===== src/rtl/pkt_queue_rd.sv =====
// pkt_queue_rd: read side of the packet store-and-forward queue.
//
// The write side fills a dual-port RAM with words {valid, data, last, mty}. It
// publishes commit_ptr, which only moves past words that belong to complete
// packets. This block reads committed words through RAM port B, which has one
// cycle of read latency. It replays them as an AXI-stream master with full
// tready backpressure, and it hands rd_ptr back to the write side for full
// detection.
//
// Ports
//   aclk, areset        clock (shared with RAM port B); synchronous active-high reset
//   commit_ptr          one past the last committed word; MSB is the wrap bit
//   rd_ptr              next word to read; MSB is the wrap bit
//   ram_addrb           RAM port B address
//   ram_doutb           RAM port B data, one cycle after ram_addrb
//   m_axis_*            AXI-stream master (tvalid/tdata/tlast/tuser_mty, tready in)
//   pkt_cnt             count of tlast handshakes, wraps at 2^32
//   fmt_err             sticky; a word read from RAM had its valid bit clear
module pkt_queue_rd #(
  parameter int unsigned DATA_W = 8,
  parameter int unsigned MTY_W  = 8,
  parameter int unsigned ADDR_W = 6,
  parameter int unsigned WORD_W = DATA_W + MTY_W + 2
) (
  input  logic              aclk,
  input  logic              areset,
  input  logic [ADDR_W:0]   commit_ptr,
  output logic [ADDR_W:0]   rd_ptr,
  output logic [ADDR_W-1:0] ram_addrb,
  input  logic [WORD_W-1:0] ram_doutb,
  output logic              m_axis_tvalid,
  output logic [DATA_W-1:0] m_axis_tdata,
  output logic              m_axis_tlast,
  output logic [MTY_W-1:0]  m_axis_tuser_mty,
  input  logic              m_axis_tready,
  output logic [31:0]       pkt_cnt,
  output logic              fmt_err
);

  typedef enum logic [0:0] {StIdle, StInPkt} pkt_state_e;

  // Read pointer and the one-deep read pipeline
  logic [ADDR_W:0] rd_ptr_q;
  logic            rd_pend_q;   // a read was issued last cycle; its word is on ram_doutb now

  // Two-entry output buffer: the head entry is the registered m_axis outputs,
  // and the skid entry holds a second word while the head is stalled.
  logic              out_valid_q, out_valid_d;
  logic [DATA_W-1:0] out_data_q, out_data_d;
  logic              out_last_q, out_last_d;
  logic [MTY_W-1:0]  out_mty_q, out_mty_d;
  logic              skid_valid_q, skid_valid_d;
  logic [DATA_W-1:0] skid_data_q, skid_data_d;
  logic              skid_last_q, skid_last_d;
  logic [MTY_W-1:0]  skid_mty_q, skid_mty_d;

  logic [31:0] pkt_cnt_q;
  logic        fmt_err_q;
  pkt_state_e  pkt_state_q;

  logic              empty;
  logic              pop;
  logic              issue;
  logic [1:0]        occ_after;
  logic [1:0]        ahead;
  logic              cap_ok;
  logic [DATA_W-1:0] cap_data;
  logic              cap_last;
  logic [MTY_W-1:0]  cap_mty;

  assign empty = (rd_ptr_q == commit_ptr);
  assign pop   = out_valid_q & m_axis_tready;

  // Words still buffered once this cycle's beat (if any) has left, plus the
  // read in flight. Counting net of the departing beat keeps one beat per
  // cycle with only two entries, and still never holds more than two words.
  always_comb begin
    occ_after = {1'b0, out_valid_q} + {1'b0, skid_valid_q} - {1'b0, pop};
    ahead     = occ_after + {1'b0, rd_pend_q};
  end

  assign issue = !empty && (ahead < 2'd2);

  assign cap_ok   = ram_doutb[WORD_W-1];
  assign cap_data = ram_doutb[DATA_W+MTY_W:MTY_W+1];
  assign cap_last = ram_doutb[MTY_W];
  assign cap_mty  = ram_doutb[MTY_W-1:0];

  // Buffer next state. A word that arrives from RAM goes to the head when the
  // head is free, or is being vacated with nothing in skid. Otherwise it goes
  // to skid. Order is preserved because skid always drains into the head first.
  always_comb begin
    out_valid_d  = out_valid_q;
    out_data_d   = out_data_q;
    out_last_d   = out_last_q;
    out_mty_d    = out_mty_q;
    skid_valid_d = skid_valid_q;
    skid_data_d  = skid_data_q;
    skid_last_d  = skid_last_q;
    skid_mty_d   = skid_mty_q;
    if (pop) begin
      if (skid_valid_q) begin
        out_valid_d = 1'b1;
        out_data_d  = skid_data_q;
        out_last_d  = skid_last_q;
        out_mty_d   = skid_mty_q;
        if (rd_pend_q) begin
          skid_data_d = cap_data;
          skid_last_d = cap_last;
          skid_mty_d  = cap_mty;
        end else begin
          skid_valid_d = 1'b0;
        end
      end else if (rd_pend_q) begin
        out_valid_d = 1'b1;
        out_data_d  = cap_data;
        out_last_d  = cap_last;
        out_mty_d   = cap_mty;
      end else begin
        out_valid_d = 1'b0;
      end
    end else if (rd_pend_q) begin
      if (!out_valid_q) begin
        out_valid_d = 1'b1;
        out_data_d  = cap_data;
        out_last_d  = cap_last;
        out_mty_d   = cap_mty;
      end else begin
        skid_valid_d = 1'b1;
        skid_data_d  = cap_data;
        skid_last_d  = cap_last;
        skid_mty_d   = cap_mty;
      end
    end
  end

  always_ff @(posedge aclk) begin
    if (areset) begin
      rd_ptr_q     <= '0;
      rd_pend_q    <= 1'b0;
      out_valid_q  <= 1'b0;
      out_data_q   <= '0;
      out_last_q   <= 1'b0;
      out_mty_q    <= '0;
      skid_valid_q <= 1'b0;
      skid_data_q  <= '0;
      skid_last_q  <= 1'b0;
      skid_mty_q   <= '0;
      fmt_err_q    <= 1'b0;
    end else begin
      if (issue) begin
        rd_ptr_q <= rd_ptr_q + (ADDR_W + 1)'(1);
      end
      rd_pend_q    <= issue;
      out_valid_q  <= out_valid_d;
      out_data_q   <= out_data_d;
      out_last_q   <= out_last_d;
      out_mty_q    <= out_mty_d;
      skid_valid_q <= skid_valid_d;
      skid_data_q  <= skid_data_d;
      skid_last_q  <= skid_last_d;
      skid_mty_q   <= skid_mty_d;
      // A malformed word is flagged but still forwarded.
      if (rd_pend_q && !cap_ok) begin
        fmt_err_q <= 1'b1;
      end
    end
  end

  // Packet-boundary tracker over output handshakes. It is kept for debug
  // visibility only and never gates reads.
  always_ff @(posedge aclk) begin
    if (areset) begin
      pkt_state_q <= StIdle;
      pkt_cnt_q   <= '0;
    end else if (pop) begin
      if (out_last_q) begin
        pkt_cnt_q <= pkt_cnt_q + 32'd1;
      end
      case (pkt_state_q)
        StIdle:  if (!out_last_q) pkt_state_q <= StInPkt;
        StInPkt: if (out_last_q) pkt_state_q <= StIdle;
        default: pkt_state_q <= StIdle;
      endcase
    end
  end

  assign rd_ptr           = rd_ptr_q;
  assign ram_addrb        = rd_ptr_q[ADDR_W-1:0];
  assign m_axis_tvalid    = out_valid_q;
  assign m_axis_tdata     = out_data_q;
  assign m_axis_tlast     = out_last_q;
  assign m_axis_tuser_mty = out_mty_q;
  assign pkt_cnt          = pkt_cnt_q;
  assign fmt_err          = fmt_err_q;

endmodule


===== config.mk =====
export PLATFORM = asap7
export DESIGN_NAME = pkt_queue_rd
export DESIGN_NICKNAME = d
export VERILOG_FILES = /design/src/rtl/pkt_queue_rd.sv
export SDC_FILE = /design/constraint.sdc
export NUM_CORES = 1
export LEC_CHECK = 0
export ABC_AREA = 0
export BUFFER_PORTS_ARGS = -buffer_cell BUFx4_ASAP7_75t_R
export CAP_MARGIN = 20
export CORE_MARGIN = 0.75
export CORE_UTILIZATION = 43
export CORNER = WC
export DETAILED_ROUTE_END_ITERATION = 6
export PLACE_DENSITY = 0.74
export SYNTH_ARGS = -nofsm -noshare
export SYNTH_HDL_FRONTEND = slang
export SYNTH_SLANG_ARGS = --single-unit

===== constraint.sdc =====
# times in ps, capacitances in fF
create_clock -name aclk -period 895 [get_ports aclk]
set_input_delay 134.25 -clock aclk [delete_from_list [all_inputs] [get_ports aclk]]
set_output_delay 134.25 -clock aclk [all_outputs]
set_load 2 [all_outputs]

===== asap7_excerpts/config.mk =====
# Some lines of asap7/config.mk
# A value set with ?= is a default, which the design's own settings replace.
export DONT_USE_CELLS          = *x1p*_ASAP7* *xp*_ASAP7*
export DONT_USE_CELLS          += SDF* ICG*
export MIN_ROUTING_LAYER       ?= M2
export MIN_CLK_ROUTING_LAYER   ?= M4
export MAX_ROUTING_LAYER       ?= M7

===== asap7_excerpts/tech.lef =====
# Some lines of asap7/lef/asap7_tech_1x_201209.lef
LAYER M2
  TYPE ROUTING ;
  DIRECTION HORIZONTAL ;
  WIDTH 0.018 ;
  PITCH 0.045 0.036 ;
END M2
LAYER M3
  TYPE ROUTING ;
  DIRECTION VERTICAL ;
  PITCH 0.036 ;
  WIDTH 0.018 ;
END M3
LAYER M4
  TYPE ROUTING ;
  DIRECTION HORIZONTAL ;
  PITCH 0.048 ;
  WIDTH 0.024 ;
END M4
LAYER M5
  TYPE ROUTING ;
  DIRECTION VERTICAL ;
  PITCH 0.048 ;
  WIDTH 0.024 ;
END M5
LAYER M6
  TYPE ROUTING ;
  DIRECTION HORIZONTAL ;
  PITCH 0.064 ;
  WIDTH 0.032 ;
END M6
LAYER M7
  TYPE ROUTING ;
  DIRECTION VERTICAL ;
  PITCH 0.064 ;
  WIDTH 0.032 ;
  TYPE ROUTING ;
  DIRECTION VERTICAL ;
END M7
# Some lines of asap7/lef/asap7sc7p5t_28_R_1x_220121a.lef
SITE asap7sc7p5t
  CLASS CORE ;
  SIZE 0.054 BY 0.270 ;
END asap7sc7p5t

===== asap7_excerpts/setRC.tcl =====
# Some lines of asap7/setRC.tcl
# Resistance in kohm and capacitance in fF, per um of wire. Final timing uses extracted values instead.
set_layer_rc -layer M2 -resistance 4.62311E-02 -capacitance 1.84542E-01
set_layer_rc -layer M3 -resistance 3.63251E-02 -capacitance 1.53955E-01
set_layer_rc -layer M4 -resistance 2.03083E-02 -capacitance 1.89434E-01
set_layer_rc -layer M5 -resistance 1.93005E-02 -capacitance 1.71593E-01
set_layer_rc -layer M6 -resistance 1.18619E-02 -capacitance 1.76146E-01
set_layer_rc -layer M7 -resistance 1.25311E-02 -capacitance 1.47030E-01
set_wire_rc -signal -resistance 3.23151E-02 -capacitance 1.73323E-01
set_wire_rc -clock -resistance 5.13971E-02 -capacitance 1.44549E-01

===== asap7_excerpts/cells.lib =====
/* Parts of the Liberty data used for synthesis and timing (excerpt, values as in the source).
   Cells: for some kinds of gate, the type with the most total area after synthesis of the first
   run. Some cells of the worst setup path after synthesis of the first run are included. Some of
   that path's arcs have their delay table, with only the index points near the path's slews and
   loads. The other tables are samples, cut to their first index points. Units and nominal
   conditions, the same in each file, are given once. Other cells, attributes and tables are
   omitted. */
/* asap7/lib/NLDM/asap7sc7p5t_INVBUF_RVT_SS_nldm_220122.lib.gz */
library (asap7sc7p5t_INVBUF_RVT_SS_nldm_211120) {
  delay_model : table_lookup;
  capacitive_load_unit (1,ff);
  leakage_power_unit : "1pW";
  time_unit : "1ps";
  voltage_unit : "1V";
  nom_temperature : 100;
  nom_voltage : 0.63;
  operating_conditions (PVT_0P63V_100C) {
    process : 1;
    temperature : 100;
    voltage : 0.63;
  }
  lu_table_template (delay_template_7x7_x1) {
    variable_1 : input_net_transition;
    variable_2 : total_output_net_capacitance;
  }
  cell (BUFx2_ASAP7_75t_R) {
    area : 0.0729;
    leakage_power () {
      value : 1885.9;
    }
    pin (Y) {
      direction : output;
      function : "A";
    }
    pin (A) {
      direction : input;
      capacitance : 0.5065;
    }
  }
  cell (BUFx6f_ASAP7_75t_R) {
    area : 0.1458;
    pin (Y) {
      direction : output;
      function : "A";
      timing () {
        related_pin : "A";
        timing_sense : positive_unate;
        timing_type : combinational;
        cell_fall (delay_template_7x7_x1) {
          index_1 ("20, 40, 80");
          index_2 ("2.88, 5.76");
          values ( \
            "28.8082, 32.1925", \
            "35.6888, 39.0962", \
            "45.8207, 49.4843" \
          );
        }
      }
    }
    pin (A) {
      direction : input;
      capacitance : 1.11924;
    }
  }
}
/* asap7/lib/NLDM/asap7sc7p5t_OA_RVT_SS_nldm_211120.lib.gz */
library (asap7sc7p5t_OA_RVT_SS_nldm_211120) {
  lu_table_template (delay_template_7x7_x1) {
    variable_1 : input_net_transition;
    variable_2 : total_output_net_capacitance;
  }
  power_lut_template (power_template_7x7_x1) {
    variable_1 : input_transition_time;
    variable_2 : total_output_net_capacitance;
  }
  cell (OA211x2_ASAP7_75t_R) {
    area : 0.11664;
    leakage_power () {
      value : 2244.72;
    }
    pin (Y) {
      direction : output;
      function : "(A1 * B * C) + (A2 * B * C)";
      internal_power () {
        related_pin : "C";
        when : "(!A1 * A2 * B)";
        rise_power (power_template_7x7_x1) {
          index_1 ("5, 10, 20");
          index_2 ("1.44, 2.88");
          values ( \
            "0.144204, 0.147983", \
            "0.143526, 0.147316", \
            "0.142332, 0.146423" \
          );
        }
      }
    }
    pin (A1) {
      direction : input;
      capacitance : 0.452518;
    }
    pin (A2) {
      direction : input;
      capacitance : 0.481403;
    }
    pin (B) {
      direction : input;
      capacitance : 0.364942;
    }
    pin (C) {
      direction : input;
      capacitance : 0.375156;
    }
  }
  cell (OAI21x1_ASAP7_75t_R) {
    area : 0.11664;
    pin (Y) {
      direction : output;
      function : "(!A1 * !A2) + (!B)";
      timing () {
        related_pin : "A2";
        timing_sense : negative_unate;
        timing_type : combinational;
        cell_rise (delay_template_7x7_x1) {
          index_1 ("40, 80");
          index_2 ("0.72, 1.44");
          values ( \
            "23.016, 28.2691", \
            "28.5238, 35.1494" \
          );
        }
      }
    }
    pin (A1) {
      direction : input;
      capacitance : 1.02824;
    }
    pin (A2) {
      direction : input;
      capacitance : 0.874367;
    }
    pin (B) {
      direction : input;
      capacitance : 1.16756;
    }
  }
}
/* asap7/lib/NLDM/asap7sc7p5t_SEQ_RVT_SS_nldm_220123.lib */
library (asap7sc7p5t_SEQ_RVT_SS_nldm_220123) {
  lu_table_template (delay_template_7x7) {
    variable_1 : input_net_transition;
    variable_2 : total_output_net_capacitance;
  }
  power_lut_template (passive_power_template_7x1) {
    variable_1 : input_transition_time;
  }
  cell (DFFHQNx1_ASAP7_75t_R) {
    area : 0.2916;
    leakage_power () {
      value : 3148.24;
    }
    pin (QN) {
      direction : output;
      function : "IQN";
      timing () {
        related_pin : "CLK";
        timing_sense : non_unate;
        timing_type : rising_edge;
        cell_fall (delay_template_7x7) {
          index_1 ("5, 10");
          index_2 ("2.88, 5.76");
          values ( \
            "90.3294, 109.369", \
            "92.1511, 111.196" \
          );
        }
      }
    }
    pin (CLK) {
      direction : input;
      capacitance : 0.446638;
      internal_power () {
        when : "(!D * !QN)";
        fall_power (passive_power_template_7x1) {
          index_1 ("5, 10, 20");
          values ( \
            "0.451302, 0.449199, 0.445102" \
          );
        }
      }
    }
    pin (D) {
      direction : input;
      capacitance : 0.524726;
    }
    ff (IQN,IQNN) {
      clocked_on : "CLK";
      next_state : "!D";
    }
  }
}
/* asap7/lib/NLDM/asap7sc7p5t_SIMPLE_RVT_SS_nldm_211120.lib.gz */
library (asap7sc7p5t_SIMPLE_RVT_SS_nldm_211120) {
  lu_table_template (delay_template_7x7_x1) {
    variable_1 : input_net_transition;
    variable_2 : total_output_net_capacitance;
  }
  cell (AND3x2_ASAP7_75t_R) {
    area : 0.10206;
    pin (Y) {
      direction : output;
      function : "(A * B * C)";
      timing () {
        related_pin : "C";
        timing_sense : positive_unate;
        timing_type : combinational;
        cell_rise (delay_template_7x7_x1) {
          index_1 ("20, 40");
          index_2 ("1.44, 2.88");
          values ( \
            "44.7684, 51.4141", \
            "48.6515, 55.1477" \
          );
        }
      }
    }
    pin (A) {
      direction : input;
      capacitance : 0.548068;
    }
    pin (B) {
      direction : input;
      capacitance : 0.509482;
    }
    pin (C) {
      direction : input;
      capacitance : 0.542222;
    }
  }
  cell (NAND2x1_ASAP7_75t_R) {
    area : 0.08748;
    leakage_power () {
      value : 1019.9;
    }
    pin (Y) {
      direction : output;
      function : "(!A) + (!B)";
    }
    pin (A) {
      direction : input;
      capacitance : 0.924899;
    }
    pin (B) {
      direction : input;
      capacitance : 0.924444;
    }
  }
  cell (OR4x1_ASAP7_75t_R) {
    area : 0.10206;
    pin (Y) {
      direction : output;
      function : "(A) + (B) + (C) + (D)";
      timing () {
        related_pin : "D";
        timing_sense : positive_unate;
        timing_type : combinational;
        cell_fall (delay_template_7x7_x1) {
          index_1 ("20, 40, 80, 160");
          index_2 ("0.72, 1.44, 2.88");
          values ( \
            "59.705, 66.0229, 76.118", \
            "62.8918, 69.2171, 79.3043", \
            "68.3739, 74.7798, 84.9038", \
            "75.2236, 81.9544, 92.5313" \
          );
        }
      }
    }
    pin (A) {
      direction : input;
      capacitance : 0.553988;
    }
    pin (B) {
      direction : input;
      capacitance : 0.50988;
    }
    pin (C) {
      direction : input;
      capacitance : 0.505853;
    }
    pin (D) {
      direction : input;
      capacitance : 0.524946;
    }
  }
  cell (OR5x2_ASAP7_75t_R) {
    area : 0.13122;
    pin (Y) {
      direction : output;
      function : "(A) + (B) + (C) + (D) + (E)";
      timing () {
        related_pin : "D";
        timing_sense : positive_unate;
        timing_type : combinational;
        cell_fall (delay_template_7x7_x1) {
          index_1 ("20, 40, 80, 160");
          index_2 ("2.88, 5.76, 11.52");
          values ( \
            "96.8144, 109.426, 129.215", \
            "100.117, 112.712, 132.496", \
            "105.874, 118.489, 138.252", \
            "115.04, 127.752, 147.893" \
          );
        }
      }
    }
    pin (A) {
      direction : input;
      capacitance : 0.482378;
    }
    pin (B) {
      direction : input;
      capacitance : 0.432073;
    }
    pin (C) {
      direction : input;
      capacitance : 0.430421;
    }
    pin (D) {
      direction : input;
      capacitance : 0.432765;
    }
    pin (E) {
      direction : input;
      capacitance : 0.470521;
    }
  }
}

# --- Word-level counts from Yosys, hierarchy flattened ---
# Cells that the tools add are included.
word_totals:
  out_inout_bits: 64
  input_bits: 28
  regBits: 77
  elab_cells: 69
op_classes:
  muxes: 35
  n_eq_ne: 4
  n_addsub: 5
  order_cmp: 1
  n_reduce_logical: 11
  bitwise_logic: 1
ops:
  columns: ["op", "n"]
  rows:
  - ["$mux 8", 18]
  - ["$add 32x1->32 const B", 1]
  - ["$mux 1", 17]
  - ["$add 7x1->7 const B", 1]
  - ["$eq 7x7->1", 1]
  - ["$reduce_bool 2->1", 3]
  - ["$ne 2x2->1 const B", 2]
  - ["$reduce_and 2->1", 2]
  - ["$reduce_and 4->1", 1]
  - ["$reduce_and 3->1", 1]
  - ["$add 1x1->2", 1]
  - ["$add 2x1->2", 1]
  - ["$logic_and 1x1->1", 2]
  - ["$logic_not 1->1", 2]
  - ["$lt 2x2->1 const B", 1]
  - ["$ne 2x1->1 const B", 1]
  - ["$sub 2x1->2", 1]
  - ["$and 1x1->1", 1]

# --- Depth between registers and ports, before layout ---
# Gate-level depths: netlist of the first run.
depth:
  word_depth: 5
  depth_mapped: 7
  mapped_depth_nobuf: 5

# --- Worst setup path after synthesis of the first run ---
# No wires, ideal clock.
synth_path:
  kind: "register -> register"
  from: "reg pkt_cnt_q[9] (netlist: pkt_cnt[9])"
  to: "reg pkt_cnt_q[25] (netlist: pkt_cnt[25])"
  setup_time_ps: 29.1
  arrival_ps: 435.4
  stages_incl_launch_ff: 7
  setup_slack_ps: 430.4
  synth_period_minus_slack_ps: 464.6
  required_ps: 865.9
  n_path_buf: 1
  cell_sequence: "DFFHQNx1 > OR5x2 > OR4x1 > BUFx6f > OR4x1 > OAI21x1 > AND3x2"
synth_between:
  elab_chain_cells: 1
synth_lines:
  columns: ["item", "line_no", "source"]
  rows:
  - ["from (decl)", "57", "logic [31:0] pkt_cnt_q;"]
  - ["from (signal assigned)", "178", "pkt_cnt_q <= pkt_cnt_q + 32'd1;"]
  - ["$add 32x1->32", "178", null]
# No other way between the ends.
# A chain may end at the register's enable or synchronous reset.

# --- Final worst setup path of the first run ---
layout_path:
  from: "reg pkt_cnt_q[3] (netlist: pkt_cnt[3])"
  to: "reg pkt_cnt_q[29] (netlist: pkt_cnt[29])"
# Same word-level chain as after synthesis.

# --- The excerpt's cells in the synthesized netlist of the first run ---
synth_cells_by_type:
  columns: ["lib_cell", "n", "area_um2"]
  rows:
  - ["DFFHQNx1", 77, 22.453]
  - ["OA211x2", 35, 4.082]
  - ["NAND2x1", 43, 3.762]
  - ["BUFx2", 44, 3.208]
  - ["OR4x1", 17, 1.735]
  - ["OAI21x1", 11, 1.283]
  - ["OR5x2", 4, 0.525]
  - ["AND3x2", 2, 0.204]
  - ["BUFx6f", 1, 0.146]
  - ["other types (17)", 226, 19.493]
  - ["total", 460, 56.891]

# --- Cell delays on the worst setup path before layout of the first run ---
# No wires, ideal clock.
synth_path_start:
  kind: "register -> register"
  launch_clock_arrival_ps: 0.0
synth_arcs:
  columns: ["lib_cell", "pins", "edges", "input_transition_ps", "load_cap_fF", "arc_delay_ps"]
  rows:
  - ["DFFHQNx1", "CLK->QN", "rise->fall", 0.0, 3.16, 90.4]
  - ["OR5x2", "D->Y", "fall->fall", 57.6, 3.01, 103.2]
  - ["OR4x1", "D->Y", "fall->fall", 42.1, 1.12, 66.7]
  - ["BUFx6f", "A->Y", "fall->fall", 27.6, 4.95, 33.8]
  - ["OR4x1", "C->Y", "fall->fall", 15.9, 3.27, 76.6]
  - ["OAI21x1", "A2->Y", "fall->rise", 48.5, 0.54, 22.8]
  - ["AND3x2", "C->Y", "rise->rise", 26.9, 0.52, 41.9]
synth_capture:
  arrival_ps: 435.5
  required_ps: 865.9
  setup_slack_ps: 430.4

==> out/summary.txt, run 1 <==
final net count - 545
fin crit share - 0.572
Synth Instances - 460
Synth top area share - 0.395
Net Sw Frac - 0.227
status - complete, no violations
Async S/R FF share, synth - 0
Leak Pwr - 1.00 uW
final hold vios - 0
Synth area leader - DFFHQNx1
Avg WL per Cell - 1.71 um
Post-CTS Resized - 0
hold slack - 72.0 ps
largest net degree at the start of global routing - 39
post-route ant nets - 0
Inserted Diodes - 0
DP HPWL - 731 um
slowest cell on the critical path - OR5x2
core box area - 130 um2
Die Span Y - 13.0 um
unrepaired setup endpoints after global routing - no
IO Pins - 92
# fillers - 707
Int Power - 130 uW
P&R area growth vs syn - 18.4%
Final Skew - 6.28 ps
post-route minimum period - 512 ps
setup bufs post-CTS - 0
Num CTS Buffers - 9
Setup CP Type - reg2reg
count leader, synth - DFFHQNx1
GRT Total Usage - 0.0777
# clock sinks - 77
logic gate share of total power - 0.134
hold_buf cts - 0
Post-Route Setup TNS - 0 ps
H-tree depth - 3
Net Sw Power - 38.5 uW
Via Count - 3,967
slew margin rel. - 0.292
Worst EP arrival - 581 ps
die area - 169 um2
pwr/cell area - 2520 mW/mm2
post-synthesis sequential area ratio - 0.395
crit path max fanout - 23
Register Area - 22.5 um2
worst-path cell chain - OR4x1 > OR5x2 > OR4x1 > OAI21x1 > AND3x2
Most used DFF post-synth - DFFHQNx1
Clock Power Share - 0.356
gpl congestion - 0.564
crit end category - flop
Least-Margin Pin Slew - 227 ps
Slew Limit Fails - 0
Die X - 13.0 um
via density per instance - 6.56
Syn Area/Cell - 0.124 um2
CP startpoint kind - flop
CTS tree - done
number of synthesized register bits - 77
global-route wire length before repair - 1.71 mm
Max clock buf depth - 2
CTS Root Buffer Type - BUFx4
synthesized net count - 488
global route total overflow - 0
Synth area leaders - DFFHQNx1, OA211x2, NAND2x1, BUFx2, INVx1
CTS clk-pin slew, worst paths - 36 ps
worst-skew pair later-pin latency - 92 ps
worst endpoint required time - 964 ps
maximum clock rate - 1.95 GHz
Routed Wire Length - 1.04 mm
Commonest cells post-synth - DFFHQNx1, INVx1, BUFx2
Flop pwr share - 0.511
cell mode on critical path - OR4x1
share of cells above drive strength 1 - 0.430
DR iter-0 viols - 73
row cnt - 42
DR pass1 iterations - 4
synth warn - 1
port bufs - 91
DRC Markers - 0
Initial Utilization - 0.438
Hold WC Path Type - in2reg
vias in the first global route - 3,994
Synth cell types - 26
Worst VDD drop - 0.849 mV
final setup fails - 0
multi-input logic area - 28.2 um2
Max Cap Viol - 0
CP max stage delay - 143 ps
Cell Area, Synth - 56.9 um2
-- per-layer routing --
layer,wire (um),part of all wire,vias up,track usage
M2,417,0.40,2095,0.169
M7,0,0,-,0
M4,79,0.076,59,0.0279
M1,-,-,1605,-
M3,495,0.48,208,0.156
M6,0,0,0,0
M5,44,0.042,0,0.0271
-- worst max-delay path, delay by kind of cell (launching register included) --
kind / cells / cell delay (ps)
AND/OR/NAND/NOR: 4 / 352
flip-flops: 1 / 108
AO/OA/AOI/OAI: 1 / 25
-- cell usage in the layout, fill, tap and decap left out, drive strengths merged --
master and instances:
DFFHQN 77, OA21 21, OR2 13, XNOR2 23, AND4 1, OR3 20, OR5 10, AO21 11
MAJ 1, AND2 18, AOI21 3, OR4 19, BUF 107, INV 64, AND3 20, AND5 1
NOR2 23, NAND2 43, OAI21 11, OA211 35
-- sequential cells by signal (all words and copies together) (netlist names) --
name,cells
rd_pend_q,1
skid_last_q,1
skid_valid_q,1
pkt_cnt,32
m_axis_tvalid,1
m_axis_tlast,1
m_axis_tuser_mty,8
fmt_err,1
m_axis_tdata,8
skid_data_q,8
skid_mty_q,8
rd_ptr,7
-- layout make-up --
type,count,area share
clock inverter,1,0.00108
inverter,63,0.0411
tap,84,0.0364
clock buffer,14,0.0297
multi-input combinational,273,0.418
sequential,77,0.333
timing repair buffer,93,0.140
-- cell families (layout without fill, tap and decap cells) --
group | Yosys count | in the layout | share of synthesized area
buffers and inverters | 110 | 171 | 0.110
adder cells (fa/ha/maj) | 1 | 1 | 0.00231
XOR/XNOR | 23 | 23 | 0.0664
AO/OA/AOI/OAI | 81 | 81 | 0.155
flip-flops | 77 | 77 | 0.395
AND/OR/NAND/NOR | 168 | 168 | 0.271
-- path summary, 6_finish.rpt --
path         depth (start not counted)  startpoint      endpoint  slack (ps)
min                                  2      areset  skid_valid_q          72
min reg2reg                          1   rd_ptr[2]     rd_ptr[2]          98
max                                  5  pkt_cnt[3]   pkt_cnt[29]         383
max reg2reg                          5  pkt_cnt[3]   pkt_cnt[29]         383
-- power by group through the flow --
stage,Clock (uW),Sequential [uW],Combinational (uW)
2_1_floorplan,0,89.6,16.6
3_3_place_gp,0,89.8,22.5
3_5_place_dp,0,89.9,22.7
4_1_cts,61.5,86.7,22.8
5_1_grt,63.7,86.8,23.8
6_report,60.3,86.7,22.7
-- metrics by stage --
| stage | instances | power (uW) | worst slack, ps | utilization | cell area (um2) |
|---|---|---|---|---|---|
| floorplan | 460 | 106 | 430 | - | 56.9 |
| global placement | 590 | 112 | 372 | 0.503 | 65.3 |
| detailed placement | 590 | 113 | 367 | 0.503 | 65.3 |
| CTS | 605 | 171 | 387 | 0.519 | 67.4 |
| global route | 605 | 174 | 373 | 0.519 | 67.4 |
| finish | 605 | 170 | 383 | 0.519 | 67.4 |
Note: power is estimated with default switching activity, not from simulation.
==> inputs of run 2 (changes only) <==
==> constraint.sdc (replaced) <==
# times in ps, capacitances in fF
create_clock -name aclk -period 490 [get_ports aclk]
set_input_delay 73.5 -clock aclk [delete_from_list [all_inputs] [get_ports aclk]]
set_output_delay 73.5 -clock aclk [all_outputs]
set_load 2 [all_outputs]
==> out/summary.txt, run 2 (synthesis gave the netlist of run 1 again) <==
Least-Margin Pin Slew - 215 ps
post-route ant nets - 0
Max Cap Viol - 0
row cnt - 42
Routed Wire Length - 1.05 mm
multi-input logic area - 28.2 um2
hold_buf cts - 0
pwr/cell area - 4810 mW/mm2
# clock sinks - 77
unrepaired setup endpoints after global routing - no
M4 wire length - 103 um
Via Count - 4,099
CTS Root Buffer Type - BUFx4
hold slack - 8.44 ps
routed wl M3 - 504 um
status - complete, no violations
die area - 169 um2
worst-skew pair later-pin latency - 94 ps
fin crit share - 0.970
GRT Total Usage - 0.0788
Die X - 13.0 um
Slew Limit Fails - 0
Hold WC Path Type - in2reg
Final Skew - 7.56 ps
DR pass1 iterations - 3
post-layout utilization of the core - 0.533
largest net degree at the start of global routing - 35
Inserted Diodes - 0
Setup CP Type - reg2reg
final hold vios - 0
Die Span Y - 13.0 um
setup bufs post-CTS - 0
crit end category - flop
Worst VDD drop - 2.56 mV
final net count - 562
Worst EP arrival - 548 ps
gpl congestion - 0.562
Initial Utilization - 0.438
Register Area - 22.5 um2
IO Pins - 92
Leak Pwr - 1.05 uW
final setup fails - 0
DR iter-0 viols - 89
Setup WS pre-CTS - 18.6 ps
via density per instance - 6.58
global route total overflow - 0
worst endpoint required time - 562 ps
CP startpoint kind - flop
maximum clock rate - 2.10 GHz
crit path max fanout - 10
Post-Route Setup TNS - 0 ps
Num CTS Buffers - 9
H-tree depth - 3
global-route wire length before repair - 1.72 mm
P&R area growth vs syn - 21.7%
DP HPWL - 771 um
most frequent cells in the layout - BUFx4, DFFHQNx1, INVx1, NAND2x1, OA211x2
post-route minimum period - 475 ps
port bufs - 91
CTS clk-pin slew, worst paths - 40 ps
wl on M2 - 403 um
final worst slack - 14.7 ps
DRC Markers - 0
vias in the first global route - 3,872
CTS tree - done
share of cells above drive strength 1 - 0.449
core box area - 130 um2
max FFs per register - 32
Max clock buf depth - 2
Post-CTS Resized - 0
leading cell type in the layout, fill and taps excluded - BUFx4
Avg WL per Cell - 1.69 um
slew margin rel. - 0.330
# fillers - 691
run 2: final timing paths:
| check | start | to | slack [ps] | depth (start not counted) |
|---|---|---|---|---|
| max | pkt_cnt[10] | pkt_cnt[25] | 15 | 5 |
| min | areset | skid_valid_q | 8 | 2 |
| max reg2reg | pkt_cnt[10] | pkt_cnt[25] | 15 | 5 |
| min reg2reg | rd_ptr[2] | rd_ptr[2] | 94 | 1 |
run 2: stage by stage:
step,instance area (um2),power [uW],cells
detailed placement,66.6,205,607
global placement,66.6,205,607
floorplan,56.9,193,460
global route,69.3,342,623
CTS,69.3,335,623
finish,69.3,333,623
run 2: worst max-delay path, cell delays in order, from the launching register on:
cell	delay, ps
DFFHQNx1	92
OR5x2	105
OR4x1	98
OR4x1	90
OAI21x1	25
AND3x2	43
run 2: cell type report:
type,count,share of cell area
Multi-Input combinational cell,273,0.407
Sequential cell,77,0.324
Timing Repair Buffer,110,0.156
Inverter,63,0.0400
Clock buffer,15,0.0364
Tap cell,84,0.0354
Clock inverter,1,0.00147
run 2: layer usage:
layer | part of all wire | vias up | track usage
M1 | - | 1643 | -
M2 | 0.38 | 2175 | 0.170
M3 | 0.48 | 220 | 0.155
M4 | 0.098 | 61 | 0.0402
M5 | 0.038 | 0 | 0.0211
M6 | 0 | 0 | 0
M7 | 0 | - | 0
run 2: power by group:
| part | internal [uW] | leakage, uW | switching (uW) |
|---|---|---|---|
| sequential | 153 | 0.200 | 4.56 |
| combinational | 23.1 | 0.794 | 17.2 |
| clock | 81.7 | 0.0510 | 52.3 |
| total | 258 | 1.05 | 74.1 |
